### config.mk
export PLATFORM = asap7
export DESIGN_NAME = hd_encoder_tx_flat
export DESIGN_NICKNAME = d
export VERILOG_FILES = /design/src/rtl/hd_encoder_tx_if.sv /design/src/rtl/hd_encoder_tx.sv /design/src/flat_wrapper.sv
export SDC_FILE = /design/constraint.sdc
export NUM_CORES = 1
export LEC_CHECK = 0
export ABC_CLOCK_PERIOD_IN_PS = 470
export BUFFER_PORTS_ARGS = -buffer_cell BUFx3_ASAP7_75t_R
export CAP_MARGIN = 5
export CORE_MARGIN = 1
export CORE_UTILIZATION = 30
export CORNER = BC
export CTS_CLUSTER_DIAMETER = 8
export DETAILED_ROUTE_END_ITERATION = 12
export PLACE_DENSITY = 0.57
export SYNTH_ARGS = -nofsm -noshare
export SYNTH_HDL_FRONTEND = slang
export SYNTH_SLANG_ARGS = --single-unit
### constraint.sdc
# times in ps, capacitances in fF
create_clock -name clk -period 470 [get_ports clk]
set_input_delay 70.5 -clock clk [delete_from_list [all_inputs] [get_ports clk]]
set_output_delay 70.5 -clock clk [all_outputs]
set_load 5 [all_outputs]
### src/rtl/hd_encoder_tx_if.sv
// Message-in / codeword-out handshake bundle for the SECDED transmit framer.
// The slave modport is the encoder's view; the master modport is the view of the block that drives it.
interface hd_encoder_tx_if #(
  parameter int unsigned DATA_WIDTH = 16,
  parameter int unsigned MSG_WIDTH  = 11
);
  logic                  in_sop;
  logic                  in_eop;
  logic                  in_vld;
  logic [MSG_WIDTH-1:0]  in_data;
  logic                  in_rdy;
  logic                  wr_sop;
  logic                  wr_eop;
  logic                  wr_vld;
  logic [DATA_WIDTH-1:0] wr_data;
  logic                  resend;

  modport master (
    output in_sop, in_eop, in_vld, in_data, resend,
    input  in_rdy, wr_sop, wr_eop, wr_vld, wr_data
  );

  modport slave (
    input  in_sop, in_eop, in_vld, in_data, resend,
    output in_rdy, wr_sop, wr_eop, wr_vld, wr_data
  );
endinterface

### src/rtl/hd_encoder_tx.sv
// Hamming SECDED(16,11) transmit encoder and packet framer with whole-packet replay on resend.
// Define HD_ERR_INJ_EN to add inj_mode/inj_pos error injection on word 0 of the first attempt.
module hd_encoder_tx #(
  parameter int unsigned DATA_WIDTH = 16,
  parameter int unsigned MSG_WIDTH  = 11,
  parameter int unsigned MAX_WORDS  = 64,
  parameter int unsigned ADDR_W     = 6,
  parameter int unsigned MAX_RETRY  = 3
) (
  input  logic                 clk,
  input  logic                 rst_n,
  hd_encoder_tx_if.slave       bus,
`ifdef HD_ERR_INJ_EN
  input  logic [1:0]           inj_mode,
  input  logic [3:0]           inj_pos,
`endif
  output logic                 pkt_done,
  output logic                 pkt_drop,
  output logic                 trunc
);
  localparam int unsigned RW = $clog2(MAX_RETRY + 1);
  localparam logic [ADDR_W:0] CntFull = (ADDR_W + 1)'(MAX_WORDS);
  localparam logic [ADDR_W:0] CntOne  = (ADDR_W + 1)'(1);
  localparam logic [RW-1:0]   RetryMax = RW'(MAX_RETRY);
  localparam logic [RW-1:0]   RetryOne = RW'(1);

  typedef enum logic [2:0] {StIdle, StLoad, StSop, StSend, StEop} state_e;

  function automatic logic [DATA_WIDTH-1:0] encode(input logic [MSG_WIDTH-1:0] m);
    logic [DATA_WIDTH-1:0] c;
    c = '0;
    {c[15], c[14], c[13], c[12], c[11], c[10], c[9], c[7], c[6], c[5], c[3]} = m;
    c[1] = c[3] ^ c[5] ^ c[7] ^ c[9] ^ c[11] ^ c[13] ^ c[15];
    c[2] = c[3] ^ c[6] ^ c[7] ^ c[10] ^ c[11] ^ c[14] ^ c[15];
    c[4] = c[5] ^ c[6] ^ c[7] ^ c[12] ^ c[13] ^ c[14] ^ c[15];
    c[8] = ^c[15:9];
    c[0] = ^c[15:1];
    return c;
  endfunction

  state_e                state_q;
  logic [ADDR_W:0]       count_q;
  logic [ADDR_W:0]       ptr_q;
  logic [RW-1:0]         retry_q;
  logic                  resend_seen_q;
  logic                  in_rdy_q, wr_sop_q, wr_eop_q, wr_vld_q;
  logic [DATA_WIDTH-1:0] wr_data_q;
  logic                  pkt_done_q, pkt_drop_q, trunc_q;

  logic [MSG_WIDTH-1:0]  mem [MAX_WORDS];
  logic                  buf_we;
  logic [ADDR_W-1:0]     buf_waddr;
  logic [DATA_WIDTH-1:0] rd_code;
  logic [DATA_WIDTH-1:0] inj_mask;
  logic                  bad;

  assign rd_code = encode(mem[ptr_q[ADDR_W-1:0]]);
  assign bad     = resend_seen_q | bus.resend;

`ifdef HD_ERR_INJ_EN
  // Only evaluated on the SOP->SEND edge; replays (retry_q != 0) stay clean.
  always_comb begin
    inj_mask = '0;
    if (retry_q == '0) begin
      case (inj_mode)
        2'd1: inj_mask[inj_pos] = 1'b1;
        2'd2: begin
          inj_mask[inj_pos]         = 1'b1;
          inj_mask[inj_pos ^ 4'd1]  = 1'b1;
        end
        default: inj_mask = '0;
      endcase
    end
  end
`else
  assign inj_mask = '0;
`endif

  always_comb begin
    buf_we    = 1'b0;
    buf_waddr = '0;
    if (bus.in_vld) begin
      if ((state_q == StIdle || state_q == StLoad) && bus.in_sop) begin
        buf_we = 1'b1;
      end else if (state_q == StLoad && count_q < CntFull) begin
        buf_we    = 1'b1;
        buf_waddr = count_q[ADDR_W-1:0];
      end
    end
  end

  always_ff @(posedge clk) begin
    if (buf_we) mem[buf_waddr] <= bus.in_data;
  end

  always_ff @(posedge clk or negedge rst_n) begin
    if (!rst_n) begin
      state_q       <= StIdle;
      count_q       <= '0;
      ptr_q         <= '0;
      retry_q       <= '0;
      resend_seen_q <= 1'b0;
      in_rdy_q      <= 1'b1;
      wr_sop_q      <= 1'b0;
      wr_eop_q      <= 1'b0;
      wr_vld_q      <= 1'b0;
      wr_data_q     <= '0;
      pkt_done_q    <= 1'b0;
      pkt_drop_q    <= 1'b0;
      trunc_q       <= 1'b0;
    end else begin
      wr_sop_q   <= 1'b0;
      wr_eop_q   <= 1'b0;
      wr_vld_q   <= 1'b0;
      pkt_done_q <= 1'b0;
      pkt_drop_q <= 1'b0;
      case (state_q)
        StIdle: begin
          if (bus.in_vld && bus.in_sop) begin
            count_q <= CntOne;
            trunc_q <= 1'b0;
            if (bus.in_eop) begin
              state_q  <= StSop;
              wr_sop_q <= 1'b1;
              in_rdy_q <= 1'b0;
              ptr_q    <= '0;
            end else begin
              state_q  <= StLoad;
            end
          end
        end
        StLoad: begin
          if (bus.in_vld) begin
            if (bus.in_sop) begin
              count_q <= CntOne;
              trunc_q <= 1'b0;
            end else if (count_q < CntFull) begin
              count_q <= count_q + CntOne;
            end else begin
              trunc_q <= 1'b1;
            end
            if (bus.in_eop) begin
              state_q  <= StSop;
              wr_sop_q <= 1'b1;
              in_rdy_q <= 1'b0;
              ptr_q    <= '0;
            end
          end
        end
        StSop: begin
          state_q       <= StSend;
          wr_vld_q      <= 1'b1;
          wr_data_q     <= rd_code ^ inj_mask;
          ptr_q         <= CntOne;
          resend_seen_q <= 1'b0;
        end
        StSend: begin
          if (bus.resend) resend_seen_q <= 1'b1;
          if (ptr_q == count_q) begin
            state_q  <= StEop;
            wr_eop_q <= 1'b1;
          end else begin
            wr_vld_q  <= 1'b1;
            wr_data_q <= rd_code;
            ptr_q     <= ptr_q + CntOne;
          end
        end
        StEop: begin
          if (bad && retry_q < RetryMax) begin
            retry_q  <= retry_q + RetryOne;
            state_q  <= StSop;
            wr_sop_q <= 1'b1;
            ptr_q    <= '0;
          end else begin
            pkt_drop_q <= bad;
            pkt_done_q <= ~bad;
            state_q    <= StIdle;
            in_rdy_q   <= 1'b1;
            retry_q    <= '0;
          end
        end
        default: state_q <= StIdle;
      endcase
    end
  end

  assign bus.in_rdy  = in_rdy_q;
  assign bus.wr_sop  = wr_sop_q;
  assign bus.wr_eop  = wr_eop_q;
  assign bus.wr_vld  = wr_vld_q;
  assign bus.wr_data = wr_data_q;
  assign pkt_done    = pkt_done_q;
  assign pkt_drop    = pkt_drop_q;
  assign trunc       = trunc_q;
endmodule

### src/flat_wrapper.sv
// flat-port wrapper written by rule: the top's interface ports become plain ports
module hd_encoder_tx_flat 
#(
  parameter int unsigned DATA_WIDTH = 16,
  parameter int unsigned MSG_WIDTH  = 11,
  parameter int unsigned MAX_WORDS  = 64,
  parameter int unsigned ADDR_W     = 6,
  parameter int unsigned MAX_RETRY  = 3
)
  (clk, rst_n, pkt_done, pkt_drop, trunc, bus_in_sop, bus_in_eop, bus_in_vld, bus_in_data, bus_resend, bus_in_rdy, bus_wr_sop, bus_wr_eop, bus_wr_vld, bus_wr_data);
  hd_encoder_tx_if #(.DATA_WIDTH(DATA_WIDTH), .MSG_WIDTH(MSG_WIDTH)) bus_i ();
  input  logic clk;
  input  logic rst_n;
  output logic pkt_done;
  output logic pkt_drop;
  output logic trunc;
  input wire logic [$bits(bus_i.in_sop)-1:0] bus_in_sop;
  input wire logic [$bits(bus_i.in_eop)-1:0] bus_in_eop;
  input wire logic [$bits(bus_i.in_vld)-1:0] bus_in_vld;
  input wire logic [$bits(bus_i.in_data)-1:0] bus_in_data;
  input wire logic [$bits(bus_i.resend)-1:0] bus_resend;
  output wire logic [$bits(bus_i.in_rdy)-1:0] bus_in_rdy;
  output wire logic [$bits(bus_i.wr_sop)-1:0] bus_wr_sop;
  output wire logic [$bits(bus_i.wr_eop)-1:0] bus_wr_eop;
  output wire logic [$bits(bus_i.wr_vld)-1:0] bus_wr_vld;
  output wire logic [$bits(bus_i.wr_data)-1:0] bus_wr_data;
  assign bus_i.in_sop = bus_in_sop;
  assign bus_i.in_eop = bus_in_eop;
  assign bus_i.in_vld = bus_in_vld;
  assign bus_i.in_data = bus_in_data;
  assign bus_i.resend = bus_resend;
  assign bus_in_rdy = bus_i.in_rdy;
  assign bus_wr_sop = bus_i.wr_sop;
  assign bus_wr_eop = bus_i.wr_eop;
  assign bus_wr_vld = bus_i.wr_vld;
  assign bus_wr_data = bus_i.wr_data;
  hd_encoder_tx #(.DATA_WIDTH(DATA_WIDTH), .MSG_WIDTH(MSG_WIDTH), .MAX_WORDS(MAX_WORDS), .ADDR_W(ADDR_W), .MAX_RETRY(MAX_RETRY)) u_core (.clk(clk), .rst_n(rst_n), .bus(bus_i), .pkt_done(pkt_done), .pkt_drop(pkt_drop), .trunc(trunc));
endmodule
Word-level counts from Yosys, hierarchy flattened. Memory sizes are Yosys's and may differ from the RTL's. Index checks and enable logic that the tools add are counted.

Register bits: 43. RAM bits: 704. Input bits: 17. Output and inout bits: 23. Word-level logic and storage cells: 127. Memories kept: 1.

Add/sub/neg operators: 3. Magnitude comparators: 2. Equal/unequal tests: 15. Muxes and demuxes: 54. Bitwise operators: 20. Reduce and logical (&&, ||, !) cells: 19.

Memory list: u_core.mem (words 64, bits a word 11, rd ports 1, clocked after Yosys merged registers in 0, wr ports 1, RTL line hd_encoder_tx.sv:50) `logic [MSG_WIDTH-1:0] mem [MAX_WORDS];`.

Operators with widths (number): two-way mux 7 bit (9); one-hot mux 7 bit (5 select lines) (1); one-hot mux 16 bit (2 select lines) (1); two-way mux 1 bit (25); two-way mux 6 bit (3); XOR 1 bit (18); two-way mux 16 bit (1); AND reduction 4 bit (4); one-hot mux 3 bit (5 select lines) (1); XOR reduction 15 bit (1); adder 7 x 1 -> 7 bit (second input constant) (2); one-hot mux 7 bit (2 select lines) (1); two-way mux 3 bit (4); != test 2 bit (second input constant) (6); equality test 7 bit (1); less-than comparator 7 bit (second input constant) (1); XOR reduction 7 bit (1); equality test 3 x 2 -> 1 bit (second input constant) (2); two-way mux 2 bit (3); != test 3 bit (second input constant) (2); one-hot mux 1 bit (2 select lines) (3); one-hot mux 1 bit (3 select lines) (2); AND reduction 5 bit (1); nonzero test 5 bit (1); other kinds (13) (19).

Depth between registers and ports, before layout. Gate-level depths: netlist of the first run. An unclocked memory read counts as a cell.

Depth in word-level cells: 10. Mapped depth: 15. Mapped depth without buffers: 12.

Worst setup path before layout of the first run. No wires, ideal clock.

Kind: register to register. Start point: register u_core.ptr_q[0]. End point: register u_core.wr_data_q[0] (netlist: u_core.bus.wr_data[0]). Library setup time: 14.6 ps. Arrival: 335.7 ps. Data required time: 455.4 ps. Setup slack: 119.6 ps. Stages on the path, launching flop included: 15. Path buffers: 3. Clock period less this slack: 350.4 ps. Cell sequence: DFFASRHQNx1 -> INVx2 -> BUFx3 -> BUFx3 -> BUFx2 -> NAND2x1 -> OA211x2 -> OR5x1 -> AND4x1 -> OR4x1 -> XOR2x2 -> XNOR2x2 -> XNOR2x2 -> XNOR2x1 -> AO21x2.

Cells in the longest elaborated chain, start to end: 10. Elaborated cells on any way between the ends: 26. Classes of those cells: eq/ne: 2; mux: 2; bitwise: 18; reduce/logical: 3; memory: 1.

RTL lines: start: declaration (RTL line hd_encoder_tx.sv:43) `logic [ADDR_W:0] ptr_q;`; start signal: assignment (RTL line hd_encoder_tx.sv:154) `ptr_q <= CntOne;`; start signal: assignment (RTL line hd_encoder_tx.sv:165) `ptr_q <= ptr_q + CntOne;`; memory (64 x 11 bit); XOR 1 bit (on tied branches) (6 in series) (RTL line hd_encoder_tx.sv:33, hd_encoder_tx.sv:34, hd_encoder_tx.sv:35); XOR reduction 15 bit (RTL line hd_encoder_tx.sv:37) `c[0] = ^c[15:1];`; two-way mux 16 bit (RTL line hd_encoder_tx.sv:159) `if (ptr_q == count_q) begin`; one-hot mux 16 bit (2 select lines) (RTL line hd_encoder_tx.sv:117) `case (state_q)`; end signal: assignment (RTL line hd_encoder_tx.sv:153) `wr_data_q <= rd_code ^ inj_mask;`; end signal: assignment (RTL line hd_encoder_tx.sv:164) `wr_data_q <= rd_code;`; end: declaration (RTL line hd_encoder_tx.sv:47) `logic [DATA_WIDTH-1:0] wr_data_q;`.

Several ways; a longest one is shown, not always the timed one. The select of a mux whose other input is x is not followed. A chain may end at the register's enable or synchronous reset.

Final worst setup path of the first run. Ends and elaborated chain as after synthesis.

==> results.py, run 1 <==
metrics = {
    "synth": {
        "ys.warnings.count": 1,
        "yosysSeqAreaShare": 0.442,
        "synth_xor_area_frac": 0.00982,
        "synthArstFlopShare": 0.0576,
        "synth_comb_area_leader": "compound AO/OA/AOI/OAI gates",
        "synthFlopType": "DFFHQNx1",
        "synth_top_area_frac": 0.409,
        "synth_area_leader_cell": "DFFHQNx1",
        "ys_types": 41,
        "yosysMostFrequentCell": "AO21x1",
        "synth-compound-area-share": 0.253,
        "synthCells": 3876,
        "synth_commonest_cells": "856 x AO21x1, 704 x DFFHQNx1, 597 x NOR2x1",
        "synth_area_per_cell_um2": 0.129,
        "synthAdderAreaFrac": 0,
        "synth.top_cells.by_area": "DFFHQNx1 41%, AO21x1 15%, NOR2x1 10%",
        "post_synth_instance_area_um2": 502,
        "ys_ff_latch": 747,
        "synth-simple-area-share": 0.230,
    },
    "setup_path": {
        "cp_cell_sequence": "INVx6, BUFx6f, BUFx6f, AO21x1, AO22x1, AO221x1, OA21x2, OA222x2, XOR2x1, XNOR2x2, XNOR2x1, XNOR2x1, XNOR2x1, AO21x2",
        "worstPathRequired_ps": 533,
        "crit_family": "compound AO/OA/AOI/OAI gates",
        "worst-r2r-setup-slack_ps": 29,
        "arrival_ps": 504,
        "critical_path_class": "register to register",
        "start_kind": "register",
        "worstReg2RegEnd": "u_core.bus.wr_data[0]",
        "r2r.worst_path.cells": 14,
        "cp_common_cell": "XNOR2x1",
        "rr_startpoint": "u_core.ptr_q[0]",
        "crit_path_max_fanout": 61,
        "cp_slowest_cell": "DFFASRHQNx1",
        "cp-end-kind": "register",
        "critPathBufInv": 3,
        "crit_path_max_incr_delay_ps": 70,
    },
    "finish": {
        "antenna_cells": 0,
        "drive_gt1_frac": 0.229,
        "area_growth_syn_to_layout_pct": 4.94,
        "instances_no_fill": 4143,
        "final_nets": 3737,
    },
    "global_route": {
        "grt_start_max_net_pins": 65,
        "grt_pass1_wl_um": 17500,
        "grt_use_total": 0.0757,
        "grt_overflow": 0,
        "grt_pass1_vias": 28502,
    },
    "drt": {
        "viasPerCell": 8.02,
        "drt_first_iter_violations": 742,
        "first_pass_iters": 4,
        "wl_per_cell_um": 2.90,
        "via_count": 33242,
        "route.m3.wl_um": 5470,
        "route.m4.wl_um": 978,
        "remaining_drc_errors": 0,
        "drt-m2-wl_um": 5390,
        "route.antenna.remaining_nets": 0,
        "drt_wl_total_um": 12000,
    },
    "worst_hold_path": {
        "min_path_type": "input pin to asynchronous set/reset pin",
    },
    "clock_network": {
        "cts_setup_buffers": 0,
        "numCtsBuffers": 53,
        "cts_buffer_depth": 3,
        "worst_skew_pair.late_latency_ps": 84,
        "cts_resized": 0,
        "cts_tree": "built",
        "clkSinkCount": 747,
        "path_clk_slew_ps": 14,
        "htreeDepth": 2,
        "cts-root-buf": "BUFx8",
    },
    "placement": {
        "io_buffers": 39,
        "dp_cells": 4041,
        "dp_worst_setup_slack_ps": 50.4,
        "gp_congestion": 0.570,
        "hpwl_um": 7340,
    },
    "floorplanning": {
        "start_util": 0.301,
        "die_h_um": 42.9,
        "core_area_um2": 1660,
        "row_count": 151,
        "die_x_um": 42.9,
        "ios": 40,
        "dieArea_um2": 1840,
    },
    "sta": {
        "worstMarginPinSlew_ps": 282,
        "rsz0062_at_grt": "false",
        "skew_ps": 10.7,
        "worst_slack_ps": 28.9,
        "fmax_ghz": 2.27,
        "relSlewSlack": 0.120,
        "period_share": 0.938,
        "final-max-slew-violation-count": 0,
        "period_needed_ps": 441,
        "finalSetupTns_ps": 0,
        "setup_violations": 0,
        "hold_viol": 0,
    },
    "flow_run": {
        "drv_cap": 0,
    },
    "power_and_ir_drop": {
        "peakVddDrop_v": 0.00770,
        "p_leak_uw": 0.353,
        "pwr_density_cell_nw_per_um2": 15100,
    },
    "outcome": {
        "status": "completed",
    },
}
==> registers in the layout, summed over array words and instances (netlist names) <==
name / count
u_core.ptr_q: 7
u_core.resend_seen_q: 1
u_core.trunc: 1
u_core.bus.wr_sop: 1
u_core.mem: 704
u_core.state_q: 3
u_core.pkt_done: 1
u_core.retry_q: 2
u_core.bus.in_rdy: 1
u_core.bus.wr_vld: 1
u_core.bus.wr_data: 16
u_core.pkt_drop: 1
u_core.count_q: 7
u_core.bus.wr_eop: 1
==> placed cells by master, fill, tap and decap left out, drive strengths merged, types with 19 or more instances in the layout <==
cell type,n
AND2,281
AND3,37
AO21,857
AO22,63
AO221,29
BUF,170
CKINVDC,19
DFFASRHQN,43
DFFHQN,704
INV,149
NAND2,257
NOR2,598
OA21,159
OA211,130
OR2,38
OR3,61
OR4,22
TIEHI,43
XNOR2,24
==> worst reg2reg max path: cells and delay by family, from the launching register on <==
kind,cells,stage delay [ps]
flip-flops,1,70
XOR/XNOR,5,101
buffers and inverters,3,128
AO/OA/AOI/OAI,6,125
==> report_power, final <==
group / total, uW / switching (uW) / internal [uW]
clock network: 2400 / 1080 / 1330
registers: 2850 / 148 / 2700
logic: 2710 / 1400 / 1310
==> worst max path at each step <==
stage,startpoint,end,depth (start not counted)
floorplan,u_core.ptr_q[0],u_core.bus.wr_data[0],14
global placement,u_core.ptr_q[0],u_core.bus.wr_data[0],13
detailed placement,u_core.ptr_q[0],u_core.bus.wr_data[0],13
CTS,u_core.ptr_q[0],u_core.bus.wr_data[0],14
global route,u_core.ptr_q[0],u_core.bus.wr_data[0],14
finish,u_core.ptr_q[0],u_core.bus.wr_data[0],14
==> routing by layer <==
layer,share of wire,GRT usage
M5,0.014,0.00950
M7,0,0
M6,0,0
M3,0.46,0.145
M4,0.081,0.0181
M2,0.45,0.197
==> timing repair <==
action	in CTS	in global routing
endpoints found under the hold margin	24	0
setup endpoints to repair	0	0
hold buffers	2	0
==> area by class of cell <==
type                    count  area, um^2
fillers                  7433        1140
multi-input cells        2637         247
flip-flops and latches    747         222
clock buffers              68        20.6
well taps                 378        11.0
repair buffers            102        10.2
clock inverters            32        7.81
inverters                 136        6.05
tie cells                  43        1.88
==> cells by family after synthesis <==
logic type                after synthesis
AOI/OAI and AO/OA                    1297
buffers and inverters                 491
xor gates and xnor gates               30
and+or+nand+nor                      1310
other                                   1
DFF                                   747
==> through the flow <==
stage          utilization  hold WS, ps  total power [uW]  instance area, um^2
2_1_floorplan            -         38.2              5270                  504
3_3_place_gp         0.299         41.8              5640                  498
3_5_place_dp         0.299         41.8              5640                  498
4_1_cts              0.316         4.14              7980                  526
5_1_grt              0.316         6.32              8170                  526
6_report             0.316         10.2              7960                  526
Note: power is estimated with default switching activity, not from simulation.
==> inputs of run 2 (changes only) <==
--- a/config.mk
+++ b/config.mk
@@ -8,12 +8,11 @@
 export ABC_CLOCK_PERIOD_IN_PS = 470
 export BUFFER_PORTS_ARGS = -buffer_cell BUFx3_ASAP7_75t_R
 export CAP_MARGIN = 5
-export CORE_MARGIN = 1
+export CORE_MARGIN = 2
 export CORE_UTILIZATION = 30
 export CORNER = BC
 export CTS_CLUSTER_DIAMETER = 8
 export DETAILED_ROUTE_END_ITERATION = 12
-export PLACE_DENSITY = 0.57
 export SYNTH_ARGS = -nofsm -noshare
 export SYNTH_HDL_FRONTEND = slang
 export SYNTH_SLANG_ARGS = --single-unit
==> run 2 against run 1 <==
Design area shrank 0.88%. Fmax decreased by 2.0%. Largest cell class unchanged. First-iteration DRC count shrank 11%.
==> results.py, run 2 (same netlist as run 1, synthesis figures left out) <==
metrics = {
    "global_route": {
        "grt_pass1_vias": 28015,
        "grt_pass1_wl_um": 17000,
        "grt_overflow": 0,
        "grt_start_max_net_pins": 76,
        "grt_use_total": 0.0667,
    },
    "sta": {
        "skew_ps": 10.3,
        "hold_viol": 0,
        "period_share": 0.958,
        "period_needed_ps": 450,
        "rsz0062_at_grt": "false",
        "setup_violations": 0,
        "final-max-slew-violation-count": 0,
        "relSlewSlack": 0.241,
        "fmax_ghz": 2.22,
        "hold_ws_ps": 13.6,
        "finalSetupTns_ps": 0,
        "worstMarginPinSlew_ps": 243,
    },
    "setup_path": {
        "worst-r2r-setup-slack_ps": 20,
        "rr_startpoint": "u_core.ptr_q[0]",
        "worstReg2RegEnd": "u_core.bus.wr_data[0]",
        "critical_path_class": "register to register",
        "crit_path_max_incr_delay_ps": 55,
        "cp_slowest_cell": "DFFASRHQNx1",
        "r2r.worst_path.cells": 14,
        "cp_cell_sequence": "BUFx3, BUFx6f, AND2x2, AO21x1, AO22x1, OR3x1, AO33x2, OR2x2, XOR2x2, XNOR2x1, XNOR2x1, XNOR2x1, XNOR2x1, AO21x2",
        "worstPathRequired_ps": 539,
        "crit_family": "XOR/XNOR gates",
        "crit_path_max_fanout": 75,
        "critical_path_depth": 14,
        "critPathBufInv": 2,
        "cp-end-kind": "register",
        "start_kind": "register",
        "arrival_ps": 519,
        "cp_common_cell": "XNOR2x1",
    },
    "floorplanning": {
        "start_util": 0.303,
        "die_x_um": 44.9,
        "core_area_um2": 1650,
        "ios": 40,
        "dieArea_um2": 2020,
        "die_h_um": 44.9,
        "row_count": 150,
    },
    "drt": {
        "drt_first_iter_violations": 659,
        "top_layer": "M5",
        "remaining_drc_errors": 0,
        "route.antenna.remaining_nets": 0,
        "via_count": 32924,
        "route.m4.wl_um": 884,
        "drt_wl_total_um": 11600,
        "viasPerCell": 7.99,
        "route.m3.wl_um": 5210,
        "wl_per_cell_um": 2.82,
        "drt-m2-wl_um": 5370,
        "first_pass_iters": 4,
    },
    "power_and_ir_drop": {
        "pwr_density_cell_nw_per_um2": 14800,
        "peakVddDrop_v": 0.00854,
        "power_frac_seq": 0.367,
        "internal_power_uw": 5130,
        "switchingPower_uw": 2610,
        "power_frac_clock": 0.284,
        "combPwrFrac": 0.349,
        "p_leak_uw": 0.349,
        "netSwitchingFraction": 0.337,
    },
    "finish": {
        "antenna_cells": 0,
        "area_growth_syn_to_layout_pct": 4.02,
        "final_nets": 3721,
        "fillCellCount": 7219,
        "final_cell_mix": "856 x AO21x1, 704 x DFFHQNx1, 596 x NOR2x1",
        "drive_gt1_frac": 0.225,
        "instances_no_fill": 4120,
        "utilization": 0.316,
        "largest_reg_flops": 704,
        "final_area_um2": 522,
        "regMostFlops": "u_core.mem",
        "final_common_cell": "AO21x1",
    },
    "clock_network": {
        "cts_resized": 0,
        "cts_setup_buffers": 0,
        "worst_skew_pair.late_latency_ps": 83,
        "cts_tree": "built",
        "clkSinkCount": 747,
        "numCtsBuffers": 48,
        "path_clk_slew_ps": 14,
        "htreeDepth": 2,
        "cts_buffer_depth": 3,
        "cts-root-buf": "BUFx8",
    },
    "placement": {
        "placed_area_um2": 497,
        "dp_cells": 4028,
        "io_buffers": 39,
        "hpwl_um": 7030,
        "gp_congestion": 0.567,
    },
    "worst_hold_path": {
        "min_path_type": "input pin to register",
        "hold_end": "u_core.state_q[0]",
        "worstHoldPathCells": 3,
        "min_from": "bus_in_eop",
    },
    "flow_run": {
        "drv_cap": 0,
    },
    "outcome": {
        "status": "completed",
    },
}
run 2: final cells by class:
class / instances / area, um^2 / share of cell area
Clock buffer: 59 / 17.5 / 0.0335
Clock inverter: 31 / 7.44 / 0.0142
Inverter: 136 / 6.05 / 0.0116
Multi-Input combinational cell: 2637 / 247 / 0.474
Sequential cell: 747 / 222 / 0.425
Tap cell: 376 / 11.0 / 0.0210
Tie cell: 43 / 1.88 / 0.00360
Timing Repair Buffer: 91 / 9.16 / 0.0175
run 2: timing repair:
action / 4_1_cts / 5_1_grt
setup endpoints to repair: 0 / 0
endpoints found under the hold margin: 21 / 0
hold buffers: 2 / 0
run 2: worst max path at each step:
stage | startpoint | to
after global placement | u_core.ptr_q[0] | u_core.bus.wr_data[0]
after global routing | u_core.ptr_q[0] | u_core.bus.wr_data[0]
after floorplan | u_core.ptr_q[0] | u_core.bus.wr_data[0]
final | u_core.ptr_q[0] | u_core.bus.wr_data[0]
after detailed placement | u_core.ptr_q[0] | u_core.bus.wr_data[0]
after CTS | u_core.ptr_q[0] | u_core.bus.wr_data[0]
run 2: metal layers:
layer  vias to the layer above  GRT usage
M1                       12590          -
M2                       18736      0.179
M3                        1481      0.125
M4                         117     0.0128
M5                           0    0.00893
M6                           0          0
M7                           -          0
run 2: metrics by stage:
step / total power, uW / worst slack [ps]
after floorplan: 5270 / 120
after global placement: 5610 / 57.3
after detailed placement: 5610 / 56.2
after CTS: 7750 / 55.8
after global routing: 7930 / 26.7
final: 7730 / 19.8
run 2: power by group through the flow:
stage,sequential [uW],clock (uW),combinational (uW)
after floorplan,2890,0,2370
after global placement,2930,0,2680
after detailed placement,2930,0,2690
after CTS,2840,2220,2690
after global routing,2850,2290,2800
final,2840,2200,2700
run 2: worst reg2reg max path, stage by stage (launching register included):
cell and delay [ps]:
DFFASRHQNx1 55, BUFx3 31, BUFx6f 26, AND2x2 88, AO21x1 16, AO22x1 19
OR3x1 26, AO33x2 33, OR2x2 23, XOR2x2 28, XNOR2x1 18, XNOR2x1 20
XNOR2x1 21, XNOR2x1 17, AO21x2 16
==> inputs of run 3 (changes only) <==
--- a/config.mk
+++ b/config.mk
@@ -5,6 +5,7 @@
 export SDC_FILE = /design/constraint.sdc
 export NUM_CORES = 1
 export LEC_CHECK = 0
+export ABC_AREA = 1
 export ABC_CLOCK_PERIOD_IN_PS = 470
 export BUFFER_PORTS_ARGS = -buffer_cell BUFx3_ASAP7_75t_R
 export CAP_MARGIN = 5
==> run 3 against run 2 <==
Non-clock buffer count is 58 higher. Register-to-register slack worse by 3 ps. Sequential power is 17% lower. Fmax is 0.75% lower. Utilization is 0.48 points higher. Worst hold slack worse by 9.2 ps. Global-route usage is 0.29 points higher. Routed wire length is 13% higher. Largest power group is now the clock network. Highest routed layer unchanged.
==> results.py, run 3 <==
metrics = {
    "floorplanning": {
        "die_x_um": 46.9,
        "start_util": 0.302,
        "row_count": 158,
        "dieArea_um2": 2200,
        "die_h_um": 46.9,
        "core_area_um2": 1820,
        "ios": 40,
    },
    "global_route": {
        "grt_use_total": 0.0696,
        "grt_start_max_net_pins": 65,
        "grt_pass1_vias": 31351,
        "grt_overflow": 0,
        "grt_pass1_wl_um": 19300,
    },
    "synth": {
        "post_synth_instance_area_um2": 551,
        "ys_types": 43,
        "yosysMostFrequentCell": "NOR2x1",
        "synth_top_area_frac": 0.372,
        "synthFlopType": "DFFHQNx1",
        "synthArstFlopShare": 0.0576,
        "synth_area_per_cell_um2": 0.128,
        "ys_ff_latch": 747,
        "synth_commonest_cells": "1082 x NOR2x1, 842 x AO21x1, 704 x DFFHQNx1",
        "yosysSeqAreaShare": 0.402,
        "synth_area_leader_cell": "DFFHQNx1",
        "synthCells": 4313,
        "synth.top_cells.by_area": "DFFHQNx1 37%, NOR2x1 17%, AO21x1 13%",
        "ys.warnings.count": 1,
    },
    "setup_path": {
        "arrival_ps": 512,
        "critical_path_class": "register to register",
        "rr_startpoint": "u_core.ptr_q[0]",
        "start_kind": "register",
        "crit_path_max_fanout": 64,
        "cp-end-kind": "register",
        "critical_path.startpoint": "u_core.ptr_q[0]",
        "worstPathRequired_ps": 528,
    },
    "clock_network": {
        "clkSinkCount": 747,
        "cts_resized": 0,
        "cts_setup_buffers": 0,
        "postCtsHoldBufs": 0,
        "worst_skew_pair.late_latency_ps": 76,
        "cts-root-buf": "BUFx16f",
        "cts_buffer_depth": 3,
        "numCtsBuffers": 57,
        "path_clk_slew_ps": 13,
        "cts_tree": "built",
        "htreeDepth": 2,
    },
    "sta": {
        "rsz0062_at_grt": "false",
        "period_share": 0.965,
        "period_needed_ps": 454,
        "relSlewSlack": 0.241,
        "hold_viol": 0,
        "skew_ps": 10.8,
        "worst_slack_ps": 16.4,
        "finalSetupTns_ps": 0,
        "fmax_ghz": 2.20,
        "worstMarginPinSlew_ps": 243,
        "hold_ws_ps": 4.42,
        "final-max-slew-violation-count": 0,
        "setup_violations": 0,
    },
    "power_and_ir_drop": {
        "pwr_density_cell_nw_per_um2": 9370,
        "peakVddDrop_v": 0.00538,
        "p_leak_uw": 0.405,
    },
    "worst_hold_path": {
        "min_path_type": "input pin to asynchronous set/reset pin",
    },
    "drt": {
        "via_count": 35920,
        "viasPerCell": 7.75,
        "route.antenna.remaining_nets": 0,
        "remaining_drc_errors": 0,
        "first_pass_iters": 4,
        "drt_first_iter_violations": 705,
        "drt_wl_total_um": 13200,
        "wl_per_cell_um": 2.84,
    },
    "finish": {
        "area_growth_syn_to_layout_pct": 6.07,
        "regMostFlops": "u_core.mem",
        "final_area_um2": 585,
        "final_cell_mix": "1082 x NOR2x1, 842 x AO21x1, 704 x DFFHQNx1",
        "final_nets": 4209,
        "largest_reg_flops": 704,
        "antenna_cells": 0,
        "final_common_cell": "NOR2x1",
        "drive_gt1_frac": 0.108,
    },
    "flow_run": {
        "drv_cap": 0,
    },
    "placement": {
        "dp_worst_setup_slack_ps": 40.5,
        "placed_area_um2": 547,
        "io_buffers": 39,
        "hpwl_um": 8090,
        "gp_congestion": 0.573,
    },
    "outcome": {
        "status": "completed",
    },
}
==> run 3: changes by cell type after synthesis, moves of 49 or more <==
cell	change
AND2x2	-242
AO22x1	-62
AOI21x1	+269
BUFx2	-57
INVx1	+88
NAND2x1	-127
NOR2x1	+485
OA211x2	-126
OA21x2	-49
OAI21x1	+329
OR3x1	-60
==> run 3: through the flow <==
step,util,power [uW],std cells
floorplan,-,2480,4355
global placement,0.300,2490,4529
detailed placement,0.300,2490,4529
CTS,0.320,5500,4637
global route,0.320,5570,4637
finish,0.320,5480,4637
==> run 3: metal layers <==
metal,GRT usage,wire (um),up-vias
M3,0.134,6040,1658
M2,0.178,5800,20297
M7,0,0,-
M1,-,-,13841
M6,0,0,0
M4,0.0163,1130,124
M5,0.00949,202,0
==> run 3: worst max-delay path, cell delays in order, from the launching register on <==
cell         delay, ps
DFFASRHQNx1         48
BUFx6f              26
BUFx6f              29
AOI21x1             27
OAI21x1             13
NAND2x1             14
OAI21x1             10
OR2x2               26
NAND2x1             19
NAND2x1             10
NAND2x1             22
XOR2x1              24
XOR2x2              25
XOR2x1              21
XOR2x1              21
XOR2x1              20
OAI21x1              9
==> run 3: cell type report <==
| class | count | area [um^2] |
|---|---|---|
| Fill cell | 7958 | 1240 |
| Multi-Input combinational cell | 2968 | 287 |
| Sequential cell | 747 | 222 |
| Clock buffer | 70 | 28.2 |
| Timing Repair Buffer | 149 | 14.8 |
| Tap cell | 396 | 11.5 |
| Inverter | 226 | 10.2 |
| Clock inverter | 38 | 9.35 |
| Tie cell | 43 | 1.88 |
==> run 3: worst paths after layout <==
check	end	slack (ps)	depth (start not counted)
min in group clk	u_core.resend_seen_q	18	3
min reg2reg	u_core.mem[56][9]	45	2
max	u_core.bus.wr_data[0]	16	16
max reg2reg	u_core.bus.wr_data[0]	16	16
min	u_core.pkt_done	4	1
max in group asynchronous	u_core.bus.in_rdy	417	1
==> run 3: where the power goes <==
group / leakage, uW / internal, uW / switching (uW) / total [uW]
clock network: 0.0341 / 1910 / 1160 / 3070
registers: 0.0927 / 2350 / 0.00000000000000834 / 2350
logic: 0.278 / 4.67 / 52.1 / 57.1
total: 0.405 / 4260 / 1210 / 5480
==> run 3: kinds of logic (layout without fill, tap and decap cells) <==
group | after synthesis | in the layout | share of synthesized area
and+or+nand+nor | 1320 | 1320 | 0.213
xor gates and xnor gates | 25 | 25 | 0.00746
AOI/OAI and AO/OA | 1623 | 1623 | 0.300
DFF | 747 | 747 | 0.402
other | 1 | 43 | 0.0000794
buffers and inverters | 597 | 483 | 0.0770
